===== src/rtl/Subsystem_pkg.sv =====
// -----------------------------------------------------------------------------
// Subsystem_pkg
// Shared types and default timing constants for the DAC bank sequencer.
//   dac_seq_state_t            : sequencer FSM states
//   vector_of_signed_logic_12  : signed 12-bit DAC channel word
//   DEF_*                      : default parameter values
//   clog2_min1 / max3          : width helpers for counters
// -----------------------------------------------------------------------------
package Subsystem_pkg;

    localparam int DEF_NUM_CH     = 8;
    localparam int DEF_SLOTS      = 4;
    localparam int DEF_DATA_W     = 12;
    localparam int DEF_WR_W       = 8;
    localparam int DEF_SETUP_CYC  = 8;
    localparam int DEF_STROBE_CYC = 1;
    localparam int DEF_HOLD_CYC   = 4;

    typedef enum logic [2:0] {
        IDLE,
        SETUP,
        STROBE,
        HOLD,
        DONE
    } dac_seq_state_t;

    typedef logic signed [11:0] vector_of_signed_logic_12;

    // Bits needed to hold values 0..n-1, never less than one bit.
    function automatic int clog2_min1(input int n);
        return (n <= 1) ? 1 : $clog2(n);
    endfunction

    function automatic int max3(input int a, input int b, input int c);
        int m;
        m = (a > b) ? a : b;
        return (m > c) ? m : c;
    endfunction

endpackage


===== src/rtl/dac_seq_timer.sv =====
// -----------------------------------------------------------------------------
// dac_seq_timer
// Loadable down-counter used to time each sequencer phase. Loading N makes
// the terminal count appear N cycles later, so a phase of D cycles loads D-1.
//   clk_in, reset_n : clock, asynchronous active-low reset
//   load_i          : load load_val_i on the next edge
//   load_val_i      : value to load
//   tc_o            : counter is at zero (last cycle of the phase)
// -----------------------------------------------------------------------------
module dac_seq_timer #(
    parameter int CNT_W = 4
) (
    input  logic             clk_in,
    input  logic             reset_n,
    input  logic             load_i,
    input  logic [CNT_W-1:0] load_val_i,
    output logic             tc_o
);

    logic [CNT_W-1:0] cnt_q;
    logic [CNT_W-1:0] cnt_d;

    // NOTE: cnt_d gets its default before any branch so no path leaves it
    // unassigned; otherwise a latch would be inferred.
    always_comb begin
        cnt_d = cnt_q;
        if (load_i) begin
            cnt_d = load_val_i;
        end else if (cnt_q != '0) begin
            cnt_d = cnt_q - CNT_W'(1);
        end
    end

    // NOTE: state is updated with non-blocking assignments so every register
    // samples its inputs from before the edge, independent of block order.
    always_ff @(posedge clk_in or negedge reset_n) begin
        if (!reset_n) begin
            cnt_q <= '0;
        end else begin
            cnt_q <= cnt_d;
        end
    end

    assign tc_o = (cnt_q == '0);

endmodule


===== src/rtl/dac_bank_sequencer.sv =====
// -----------------------------------------------------------------------------
// dac_bank_sequencer
// On a rising edge of trig, snapshots all channel words and drives them bank
// by bank (highest bank first) onto a shared SLOTS-wide DAC bus, with a
// setup / strobe / hold cycle for each bank's write strobe. One trigger may be
// queued while busy; a further one is dropped and flagged.
//   clk_in, reset_n : clock, asynchronous active-low reset
//   enable          : strobe gate, latched at sequence start
//   trig            : level request, rising edge starts a sequence
//   ch_data         : NUM_CH signed channel words
//   slot_out        : shared DAC data bus (SLOTS words)
//   wr_out          : per-bank write strobes, WR_W replicated bits each
//   busy            : sequence in progress
//   done            : one-cycle completion pulse
//   overrun         : one-cycle pulse when a trigger is dropped
// -----------------------------------------------------------------------------
module dac_bank_sequencer
    import Subsystem_pkg::*;
#(
    parameter int NUM_CH     = DEF_NUM_CH,
    parameter int SLOTS      = DEF_SLOTS,
    parameter int DATA_W     = DEF_DATA_W,
    parameter int WR_W       = DEF_WR_W,
    parameter int SETUP_CYC  = DEF_SETUP_CYC,
    parameter int STROBE_CYC = DEF_STROBE_CYC,
    parameter int HOLD_CYC   = DEF_HOLD_CYC
) (
    input  logic                                 clk_in,
    input  logic                                 reset_n,
    input  logic                                 enable,
    input  logic                                 trig,
    input  logic signed [DATA_W-1:0]             ch_data  [NUM_CH],
    output logic signed [DATA_W-1:0]             slot_out [SLOTS],
    output logic [NUM_CH/SLOTS-1:0][WR_W-1:0]    wr_out,
    output logic                                 busy,
    output logic                                 done,
    output logic                                 overrun
);

    localparam int NUM_BANKS = NUM_CH / SLOTS;
    localparam int CNT_W     = clog2_min1(max3(SETUP_CYC, STROBE_CYC, HOLD_CYC));
    localparam int BANK_W    = clog2_min1(NUM_BANKS);

    if (SLOTS < 1 || NUM_CH % SLOTS != 0) begin : g_bad_num_ch
        $error("dac_bank_sequencer: NUM_CH must be a non-zero multiple of SLOTS");
    end
    if (SETUP_CYC < 1 || STROBE_CYC < 1 || HOLD_CYC < 1) begin : g_bad_timing
        $error("dac_bank_sequencer: SETUP_CYC, STROBE_CYC and HOLD_CYC must be >= 1");
    end

    dac_seq_state_t          state_q, state_d;
    logic [BANK_W-1:0]       bank_q, bank_d;
    logic [BANK_W-1:0]       next_bank;
    logic                    en_q, en_d;
    logic                    pend_q, pend_d;
    logic                    trig_q;
    logic                    trig_edge;
    logic signed [DATA_W-1:0] snap_q [NUM_CH];
    logic signed [DATA_W-1:0] snap_d [NUM_CH];
    logic signed [DATA_W-1:0] slot_q [SLOTS];
    logic signed [DATA_W-1:0] slot_d [SLOTS];

    logic             tmr_load;
    logic [CNT_W-1:0] tmr_val;
    logic             tmr_tc;

    dac_seq_timer #(
        .CNT_W (CNT_W)
    ) u_timer (
        .clk_in     (clk_in),
        .reset_n    (reset_n),
        .load_i     (tmr_load),
        .load_val_i (tmr_val),
        .tc_o       (tmr_tc)
    );

    assign trig_edge = trig & ~trig_q;
    assign next_bank = bank_q - BANK_W'(1);
    assign busy      = (state_q != IDLE);
    assign done      = (state_q == DONE);
    assign slot_out  = slot_q;

    always_comb begin
        state_d  = state_q;
        bank_d   = bank_q;
        en_d     = en_q;
        pend_d   = pend_q;
        snap_d   = snap_q;
        slot_d   = slot_q;
        tmr_load = 1'b0;
        tmr_val  = '0;
        wr_out   = '0;
        overrun  = 1'b0;

        // While a sequence runs, one trigger can wait; any further one is lost.
        if (state_q != IDLE && trig_edge) begin
            if (pend_q) begin
                overrun = 1'b1;
            end else begin
                pend_d = 1'b1;
            end
        end

        unique case (state_q)
            IDLE: begin
                if (trig_edge || pend_q) begin
                    snap_d   = ch_data;
                    en_d     = enable;
                    pend_d   = 1'b0;
                    bank_d   = BANK_W'(NUM_BANKS - 1);
                    // First bank goes straight from the live inputs so the bus
                    // updates on the cycle after detection.
                    for (int s = 0; s < SLOTS; s++) begin
                        slot_d[s] = ch_data[s*NUM_BANKS + NUM_BANKS - 1];
                    end
                    tmr_load = 1'b1;
                    tmr_val  = CNT_W'(SETUP_CYC - 1);
                    state_d  = SETUP;
                end
            end
            SETUP: begin
                if (tmr_tc) begin
                    tmr_load = 1'b1;
                    tmr_val  = CNT_W'(STROBE_CYC - 1);
                    state_d  = STROBE;
                end
            end
            STROBE: begin
                if (en_q) begin
                    wr_out[bank_q] = '1;
                end
                if (tmr_tc) begin
                    tmr_load = 1'b1;
                    tmr_val  = CNT_W'(HOLD_CYC - 1);
                    state_d  = HOLD;
                end
            end
            HOLD: begin
                if (tmr_tc) begin
                    if (bank_q == '0) begin
                        state_d = DONE;
                    end else begin
                        bank_d = next_bank;
                        // Banks are interleaved: slot s of bank b is channel s*NUM_BANKS+b.
                        for (int b = 0; b < NUM_BANKS; b++) begin
                            if (BANK_W'(b) == next_bank) begin
                                for (int s = 0; s < SLOTS; s++) begin
                                    slot_d[s] = snap_q[s*NUM_BANKS + b];
                                end
                            end
                        end
                        tmr_load = 1'b1;
                        tmr_val  = CNT_W'(SETUP_CYC - 1);
                        state_d  = SETUP;
                    end
                end
            end
            DONE: begin
                state_d = IDLE;
            end
            default: begin
                state_d = IDLE;
            end
        endcase
    end

    // NOTE: the snapshot and slot arrays are cleared by reset because their
    // zero state is visible on slot_out; plain storage arrays would not be.
    always_ff @(posedge clk_in or negedge reset_n) begin
        if (!reset_n) begin
            state_q <= IDLE;
            bank_q  <= '0;
            en_q    <= 1'b0;
            pend_q  <= 1'b0;
            trig_q  <= 1'b0;
            snap_q  <= '{default: '0};
            slot_q  <= '{default: '0};
        end else begin
            state_q <= state_d;
            bank_q  <= bank_d;
            en_q    <= en_d;
            pend_q  <= pend_d;
            trig_q  <= trig;
            snap_q  <= snap_d;
            slot_q  <= slot_d;
        end
    end

endmodule


===== config.mk =====
export PLATFORM = asap7
export DESIGN_NAME = dac_bank_sequencer
export DESIGN_NICKNAME = d
export VERILOG_FILES = /design/src/rtl/Subsystem_pkg.sv /design/src/rtl/dac_seq_timer.sv /design/src/rtl/dac_bank_sequencer.sv
export SDC_FILE = /design/constraint.sdc
export NUM_CORES = 1
export LEC_CHECK = 0
export ABC_CLOCK_PERIOD_IN_PS = 210
export BUFFER_PORTS_ARGS = -buffer_cell BUFx4_ASAP7_75t_R
export CAP_MARGIN = 10
export CORE_MARGIN = 1
export CORE_UTILIZATION = 45
export CORNER = BC
export DETAILED_ROUTE_END_ITERATION = 10
export PLACE_DENSITY = 0.68
export SYNTH_ARGS = -nofsm -noshare
export SYNTH_HDL_FRONTEND = slang
export SYNTH_SLANG_ARGS = --single-unit

===== constraint.sdc =====
# times in ps, capacitances in fF
create_clock -name clk_in -period 210 [get_ports clk_in]
set_input_delay 42 -clock clk_in [delete_from_list [all_inputs] [get_ports clk_in]]
set_output_delay 42 -clock clk_in [all_outputs]
set_load 5 [all_outputs]

==> metrics.txt, run 1 <==
status=finished with violations; violations in the final reports=setup timing; number of global-route vias before repair=8066; crit-path leading delay family=flip-flops; actual slew at the worst max-slew pin=101 ps; Final TNS setup=-1592 ps; max incr delay on CP=46 ps; power after layout=7.85 mW; portion of the post-synthesis area used by sequential elements=48.5%; Worst Path Required=168 ps; Final Cycle Share=115%; switching power=2.80 mW; startpoint type of the worst setup path=flop; worst clock skew on the final layout=4.60 ps; GR Util All Layers=9.24%; clock-pin slew on the worst setup and hold paths=16 ps; clock latency of the later-clocked register in the worst-skew pair=64 ps; share of final-layout standard cells stronger than drive strength 1=47.1%; peak fanout along the critical path=8; Logic pwr share=58.0%; routed wire length per instance=2.15 µm; drt drc=0; Routability Congestion=0.546; Worst Slack Setup Final=-31.1 ps; Area growth, synth to finish=42.6%; worst min-delay path class=primary input to flop; Final Hold Violating Endpoints=0; number of max-slew violations in the final report=0; total of fill cells in the finished design=1286; flops & latches, synth=154; M4 layer wire length in the routed design=309 µm; area of placed instances=145 µm²; global route overflow=0; proportion of total power due to net switching=35.7%; buffers added on ports=166; CTS buffer count=17; total core area=264 µm²; worst-case vdd ir drop=18600 µV; first-pass GRT wire length=4.04 mm; total wire length after detailed routing=2.94 mm; CTS max path bufs=2; Initial DRT Pass Iterations=4; most used cells in the layout excluding fill and tap cells=BUFx4 (163), DFFASRHQNx1 (154), TIEHIx1 (154); net count of the finished layout=1330; mean number of vias per cell=6.61; Internal Dissipation=5.05 mW; clock tree sinks=154; length of routed wiring on M2=1.07 mm; sequential group share of total power=28.5%; Slew headroom=68.5%; type of the setup path with the least slack=flop to output port; Power Density=45800 mW/mm²; Critical-path top delay cell=DFFASRHQNx1; TritonCTS clock tree=done; pin count of the biggest net entering global routing=72; Distinct cells, synth=29; floorplan die width=18.4 µm; count of buffering cells on the critical path with inverters included=2; Critical Path Sink Type=output port; Leak Pwr=104 nW; Synth Warn #=1; final critical-path required period=241 ps; most common cell after layout, fill and taps aside=BUFx4; unrepaired setup endpoints after global routing=true; launching instance or port of the critical path=state_q[1]; vias post-DR=9010; Clock Tree Root=BUFx4; max-capacitance violation count=0; drt first-iter violations=152; initial cell density of the core=45.5%; Core Rows=60; I/O pins=167; post-detail-place hpwl=1.71 mm; Worst R2R Start=state_q[1]; Die H=18.4 µm; Arrival @ worst endpoint=199 ps; Avg Cell Area, Syn=0.149 µm²; maximum clock frequency=4150 MHz; wire length on M3=1.46 mm; worst path cell trace=BUFx6f -> NOR2x2 -> AND4x2 -> BUFx4; Synth Cell Area=120 µm²; number of nets still failing antenna checks after routing=0; Setup violations, final=134; startpoint of the lowest-slack hold path=ch_data[92]; part of the total power dissipated in the clock network=13.5%; cells after synthesis=807; Die ar.=337 µm²; # H-tree levels=4; Ant. Diodes=0; final std cell area, no fill=172 µm²; Final Util=64.9%
==> power groups by stage <==
stage / combinational [mW] / sequential [mW] / clock, mW
finish: 4.55 / 2.24 / 1.06
global route: 4.70 / 2.26 / 1.09
CTS: 3.51 / 2.21 / 1.06
detailed placement: 3.35 / 2.24 / 0
global placement: 3.33 / 2.23 / 0
floorplan: 2.74 / 2.22 / 0
==> worst reg2reg max path: cells and delay by family (launching register included) <==
| kind | cells | stage delay [ps] |
|---|---|---|
| buf+inv | 6 | 102 |
| flops | 1 | 46 |
| compound gates | 2 | 39 |
| simple gates | 2 | 29 |
==> worst paths after layout <==
| check | depth (start not counted) | endpoint | slack [ps] |
|---|---|---|---|
| worst max-delay path | 4 | wr_out[13] | -31 |
| worst min-delay path | 3 | snap_q[92] | 4 |
| worst max register to register | 10 | slot_out[39] | -21 |
| worst min register to register | 2 | snap_q[70] | 48 |
| max in group asynchronous | 4 | snap_q[85] | 138 |
| min in group asynchronous | 3 | slot_out[10] | 10 |
==> layout make-up <==
type                            count  area, µm²  share of cell area [%]
Timing Repair Buffer              326       39.1                    22.8
Clock buffer                       20       3.95                    2.30
Tap cell                          120       3.50                    2.04
Clock inverter                     12       1.43                   0.833
Inverter                          103       4.51                    2.63
Multi-Input combinational cell    474       53.9                    31.5
Tie cell                          154       6.74                    3.93
Sequential cell                   154       58.4                    34.0
==> through the flow <==
stage / setup slack (ps) / std cells / hold WS (ps)
2_1_floorplan: 7.21 / 960 / 25.1
3_5_place_dp: 11.8 / 1207 / 47.3
5_1_grt: -36.3 / 1363 / 2.13
3_3_place_gp: 14.2 / 1207 / 47.3
6_report: -31.1 / 1363 / 4.04
4_1_cts: -31.0 / 1304 / 5.50
==> sequential cells by signal (all words and copies together), names as in the netlist <==
register / count
snap_q: 96
trig_q: 1
slot_out: 48
pend_q: 1
u_timer.cnt_q: 3
en_q: 1
state_q: 3
bank_q: 1
==> metal layers <==
layer  vias up  part of all wire [%]  global-route usage (%)
M7           -                     0                       0
M6           0                     0                       0
M5           0                   3.3                    2.81
M4         101                    11                    2.76
M3         595                    50                    18.6
M2        4998                    36                    21.3
M1        3316                     -                       -
==> cell families after synthesis <==
logic type,share of synthesized area (%)
buf+inv,9.64
other cells,0.0364
compound gates,21.8
flops,48.5
xor+xnor,0.267
simple gates,19.8
==> cell usage after synthesis (all sizes together) <==
master | number | area (µm²)
OA211 | 48 | 5.60
AO32 | 1 | 0.117
OA21 | 2 | 0.204
OR2 | 2 | 0.175
XOR2 | 2 | 0.321
AND4 | 3 | 0.306
AND5 | 1 | 0.292
AND3 | 4 | 0.365
AOI21 | 3 | 0.350
DFFASRHQN | 154 | 58.4
INV | 103 | 4.51
AO21 | 101 | 8.84
NAND2 | 55 | 4.81
NOR2 | 51 | 4.52
OR3 | 49 | 4.29
OAI21 | 3 | 0.350
BUF | 75 | 7.09
AND2 | 97 | 8.49
OA31 | 49 | 10.7
NAND3 | 2 | 0.452
OR4 | 1 | 0.102
TIEHI | 1 | 0.0437
==> repair_timing <==
action | in CTS | in global routing
hold endpoints to repair | 73 | 0
resized for setup | 22 | 171
pin swaps | 32 | 86
hold buffers | 54 | 0
setup endpoints to repair | 19 | 164
cloned | 0 | 36
setup buffers | 12 | 25
Power figures use the tool's default switching activity.
==> inputs of run 2 (changes only) <==
Settings changed: RECOVER_POWER set to 25.
==> run 2 against run 1 <==
Against the previous run: the run still ends with setup timing unresolved; routed wire length barely moved; power barely moved; sequential share of layout area about the same; non-clock buffer count unchanged; first-iteration DRC count stayed put; clock-buffer cell count is the same; maximum frequency unchanged; cell area is 0.10% lower; via count is essentially flat; utilization down 0.066 points; clock skew is the same; die area unchanged; largest power group unchanged; highest routed layer unchanged.
==> metrics.txt, run 2 (synthesis results as in run 1) <==
status=finished with violations; violations in the final reports=setup timing; CTS buffer count=17 (unchanged); post-detail-place hpwl=1.71 mm (unchanged); share of final-layout standard cells stronger than drive strength 1=47.1% (unchanged); total of fill cells in the finished design=1291 (+0.39%); Die ar.=337 µm² (unchanged); minimum setup slack after placement=11.8 ps (unchanged); worst min-delay path class=primary input to flop; total core area=264 µm² (unchanged); Routability Congestion=0.546 (unchanged); Area growth, synth to finish=42.4%; number of global-route vias before repair=8066 (unchanged); Die H=18.4 µm (unchanged); TritonCTS clock tree=done; clock-pin slew on the worst setup and hold paths=16 ps (about the same); CTS max path bufs=2 (unchanged); clock tree sinks=154 (unchanged); routed wire length per instance=2.15 µm (about the same); reg-to-reg setup timing slack=-21 ps (about the same); number of max-slew violations in the final report=0 (unchanged); Final Cycle Share=115% (unchanged); drt drc=0 (unchanged); crit-path leading delay family=flip-flops; unrepaired setup endpoints after global routing=true; startpoint type of the worst setup path=flop; most used cells in the layout excluding fill and tap cells=BUFx4 (162), DFFASRHQNx1 (154), TIEHIx1 (154); maximum clock frequency=4150 MHz (unchanged); total area of multi-input combinational cells=53.9 µm² (unchanged); worst path cell trace=BUFx6f -> NOR2x2 -> AND4x2 -> BUFx4; Hold WS=4.04 ps (unchanged); most common cell after layout, fill and taps aside=BUFx4; area of placed instances=145 µm² (unchanged); Power Density=45800 mW/mm² (about the same); vias post-DR=9019 (+0.10%); global route overflow=0 (unchanged); clock latency of the later-clocked register in the worst-skew pair=64 ps (about the same); total wire length after detailed routing=2.93 mm (about the same); Leak Pwr=104 nW (-0.20%); actual slew at the worst max-slew pin=103 ps (+2.00 ps); Core Rows=60 (unchanged); peak fanout along the critical path=8 (unchanged); Worst Slack Setup Final=-31.1 ps (unchanged); Worst Path Required=168 ps (about the same); flip-flop count of the largest register after layout=96 (unchanged); Slew headroom=67.8% (-0.62 points); drt first-iter violations=152 (unchanged); mean number of vias per cell=6.62 (about the same); pin count of the biggest net entering global routing=72 (unchanged); # H-tree levels=4 (unchanged); GR Util All Layers=9.24% (unchanged); count of buffering cells on the critical path with inverters included=2 (unchanged); number of nets still failing antenna checks after routing=0 (unchanged); worst clock skew on the final layout=4.60 ps (unchanged); first-pass GRT wire length=4.04 mm (unchanged); floorplan die width=18.4 µm (unchanged); final critical-path required period=241 ps (unchanged); Final TNS setup=-1593 ps (-1.70 ps); I/O pins=167 (unchanged); Clock Tree Root=BUFx4; final std cell area, no fill=171 µm² (-0.10%); Setup violations, final=134 (unchanged); max incr delay on CP=46 ps (about the same); net count of the finished layout=1330 (unchanged); max-capacitance violation count=0 (unchanged); Final Hold Violating Endpoints=0 (unchanged); Critical Path Sink Type=output port; initial cell density of the core=45.5% (unchanged); Initial DRT Pass Iterations=4 (unchanged); Reg with most FFs=snap_q; buffers added on ports=166 (unchanged); type of the setup path with the least slack=flop to output port; total area of sequential cells=58.4 µm² (unchanged); worst-case vdd ir drop=18600 µV (about the same); Critical-path top delay cell=DFFASRHQNx1; Arrival @ worst endpoint=199 ps (about the same); Final Util=64.9% (-0.066 points); Ant. Diodes=0 (unchanged)
run 2: cell count changes in the layout (fill, tap and decap cells not counted):
cell | before | now
BUFx2 | 54 | 57
BUFx4 | 163 | 162
BUFx6f | 42 | 40
run 2: worst paths after layout:
check,from,end,depth (start not counted)
setup / recovery,state_q[1],wr_out[13],4
hold / removal,ch_data[92],snap_q[92],3
setup reg to reg,state_q[1],slot_out[39],10
hold reg to reg,snap_q[70],snap_q[70],2
max in group asynchronous,reset_n,state_q[0],4
min in group asynchronous,reset_n,slot_out[10],3
run 2: worst register-to-register path: cells and delay by family (launching register included):
kind                   cells  stage delay, ps
buffers and inverters      6             102
flip-flops                 1              46
AO/OA/AOI/OAI              2              39
AND/OR/NAND/NOR            2              29
run 2: repair_timing:
action | CTS | global route
hold buffers | 54 | 0
endpoints found under the setup margin | 19 | 164
cloned | 0 | 36
hold endpoints to repair | 73 | 0
setup buffers | 12 | 25
gates resized for setup | 22 | 171
pin swaps | 32 | 86
run 2: power breakdown:
part,switching (mW),internal [mW],leakage [nW]
registers,0.297,1.94,18.1
logic,2.01,2.54,80.7
clock network,0.492,0.566,4.70
total,2.80,5.05,104
run 2: stage by stage:
| stage | instances | power, mW |
|---|---|---|
| floorplan | 960 | 4.96 |
| global placement | 1207 | 5.56 |
| detailed placement | 1207 | 5.59 |
| CTS | 1304 | 6.78 |
| global route | 1363 | 8.05 |
| finish | 1363 | 7.85 |
run 2: layout make-up:
cell class	count	area share (%)
inverter	103	2.63
clock inverter	12	0.834
timing repair buffer	326	22.7
tie	154	3.93
sequential	154	34.1
clock buffer	20	2.31
tap	120	2.04
multi-input combinational	474	31.5
run 2: per-layer routing:
layer  routed length [µm]  vias to the layer above  global-route usage [%]
M7                      0                        -                       0
M6                      0                        0                       0
M5                     96                        0                    2.81
M4                    308                      101                    2.76
M3                   1460                      591                    18.6
M2                   1070                     5011                    21.3
M1                      -                     3316                       -
==> inputs of run 3 (changes only) <==
Settings changed: CORE_UTILIZATION 45 to 57, PLACE_DENSITY 0.68 to 0.82.
==> run 3 against run 2 <==
Against the previous run: the flow still finishes with violations (setup timing); sequential power about the same; routed wire length fell by 10%; clock power hardly changed; power fell by 10%; cell area down 6.5%; maximum frequency up 1.2%; largest power group unchanged.
==> metrics.txt, run 3 (synthesis results as in run 1) <==
status=finished with violations; violations in the final reports=setup timing; cell repeated most along the worst path=BUFx6f; Reg with most FFs=snap_q; Initial DRT Pass Iterations=4 (unchanged); CTS buffer count=17 (unchanged); TritonCTS clock tree=done; Critical-path top delay cell=DFFASRHQNx1; power after layout=7.05 mW (-10%); Core Rows=53 (-12%); Area growth, synth to finish=33.2%; final critical-path required period=238 ps (-2.86 ps); type of the setup path with the least slack=flop to output port; number of nets still failing antenna checks after routing=0 (unchanged); global route overflow=0 (unchanged); floorplan die width=16.5 µm (-9.9%); total core area=207 µm² (-22%); mean number of vias per cell=6.72 (+1.6%); maximum clock frequency=4200 MHz (+1.2%); length of routed wiring on M2=868 µm (-19%); # H-tree levels=4 (unchanged); startpoint type of the worst setup path=flop; Slew headroom=46.4% (-21 points); worst-case vdd ir drop=13500 µV (-28%); I/O pins=167 (unchanged); number of global-route vias before repair=8336 (+3.3%); max-capacitance violation count=0 (unchanged); Final Hold Violating Endpoints=0 (unchanged); worst min-delay path class=primary input to flop; Critical Path Sink Type=output port; Arrival @ worst endpoint=196 ps (-3 ps); first-pass GRT wire length=4.01 mm (-0.72%); total wire length after detailed routing=2.64 mm (-10%); unrepaired setup endpoints after global routing=true; Final Cycle Share=113% (-1.4 points); M4 layer wire length in the routed design=345 µm (+12%); Hold WS=8.19 ps (+4.15 ps); number of cell instances on the worst register-to-register path=10 (unchanged); total of fill cells in the finished design=907 (-30%); Clock Tree Root=BUFx4; count of buffering cells on the critical path with inverters included=3 (+1); Ant. Diodes=0 (unchanged); clock latency of the later-clocked register in the worst-skew pair=63 ps (-2 ps); Worst Path Required=168 ps (about the same); share of final-layout standard cells stronger than drive strength 1=43.8% (-3.3 points); number of max-slew violations in the final report=0 (unchanged); routed wire length per instance=2.01 µm (-6.4%); Die H=16.5 µm (-9.9%); max incr delay on CP=43 ps (-3 ps); net count of the finished layout=1292 (-2.9%); actual slew at the worst max-slew pin=171 ps (+68.5 ps); flip-flop count of the largest register after layout=96 (unchanged); drt first-iter violations=211 (+39%); Power Density=44000 mW/mm² (-3.9%); Leak Pwr=91.0 nW (-12%); Die ar.=273 µm² (-19%); Routability Congestion=0.569 (+4.3%); clock tree sinks=154 (unchanged); wire length on M3=1.33 mm (-8.5%); worst path cell trace=BUFx6f -> NOR2x2 -> AND4x2 -> BUFx6f -> BUFx6f; Hold Path Stages=3 (unchanged); worst clock skew on the final layout=4.08 ps (-0.519 ps); most used cells in the layout excluding fill and tap cells=DFFASRHQNx1 (154), TIEHIx1 (154), BUFx4 (154); clock-pin slew on the worst setup and hold paths=13 ps (-2 ps); vias post-DR=8811 (-2.3%); pin count of the biggest net entering global routing=63 (-13%); CTS max path bufs=2 (unchanged); post-detail-place hpwl=1.72 mm (+0.66%); initial cell density of the core=58.1% (+13 points); GR Util All Layers=11.5% (+2.3 points); drt drc=0 (unchanged); Worst Slack Setup Final=-28.3 ps (+2.86 ps); crit-path leading delay family=buffers and inverters; Setup violations, final=88 (-34%); peak fanout along the critical path=6 (-2); total stage count of the critical path=5 (+1); buffers added on ports=166 (unchanged)
-- run 3: what timing repair did --
| action | in CTS | in global routing |
|---|---|---|
| setup endpoints to repair | 20 | 27 |
| pin swaps | 5 | 24 |
| endpoints found under the hold margin | 59 | 3 |
| setup buffers | 10 | 13 |
| hold buffers | 53 | 1 |
| cloned | 0 | 9 |
| gates resized for setup | 27 | 29 |
-- run 3: power by group --
group,internal [mW],switching [mW]
Combinational,2.00,1.79
Sequential,1.94,0.278
Clock,0.558,0.486
-- run 3: final timing paths --
check	endpoint	startpoint	slack (ps)
max	wr_out[14]	state_q[1]	-28
min	snap_q[43]	ch_data[43]	8
max reg2reg	slot_out[13]	state_q[1]	-9
min reg2reg	snap_q[21]	snap_q[21]	48
min in group asynchronous	slot_out[40]	reset_n	23
max in group asynchronous	snap_q[52]	reset_n	92
-- run 3: tightest hold or removal path, cell delays in order --
cell and delay, ps:
BUFx4 15, AND2x2 14, AO21x1 12
-- run 3: per-layer routing --
metal  global-route usage (%)  part of all wire, %  vias to the layer above
M3                       24.2                   51                      686
M5                       3.05                  3.5                        0
M2                       25.8                   33                     4778
M1                          -                    -                     3240
M7                          0                    0                        -
M4                       3.59                   13                      107
M6                          0                    0                        0
-- run 3: per-stage QoR --
stage          instances  util, %  setup slack [ps]  instance area [µm²]  TNS [ps]
2_1_floorplan        960        -              7.21                  127         0
3_3_place_gp        1194     69.9              6.18                  145         0
3_5_place_dp        1194     69.9              3.49                  145         0
4_1_cts             1288     75.2             -27.4                  156      -446
5_1_grt             1311     77.4             -34.3                  160     -1342
6_report            1311     77.4             -28.3                  160      -717
-- run 3: area by class of cell --
type	count	area, µm²	area share, %
clock inverters	13	1.71	1.06
well taps	106	3.09	1.93
multi-input cells	474	50.5	31.6
inverters	103	4.51	2.81
clock buffers	19	3.83	2.39
repair buffers	288	31.4	19.6
flip-flops and latches	154	58.4	36.4
tie cells	154	6.74	4.20
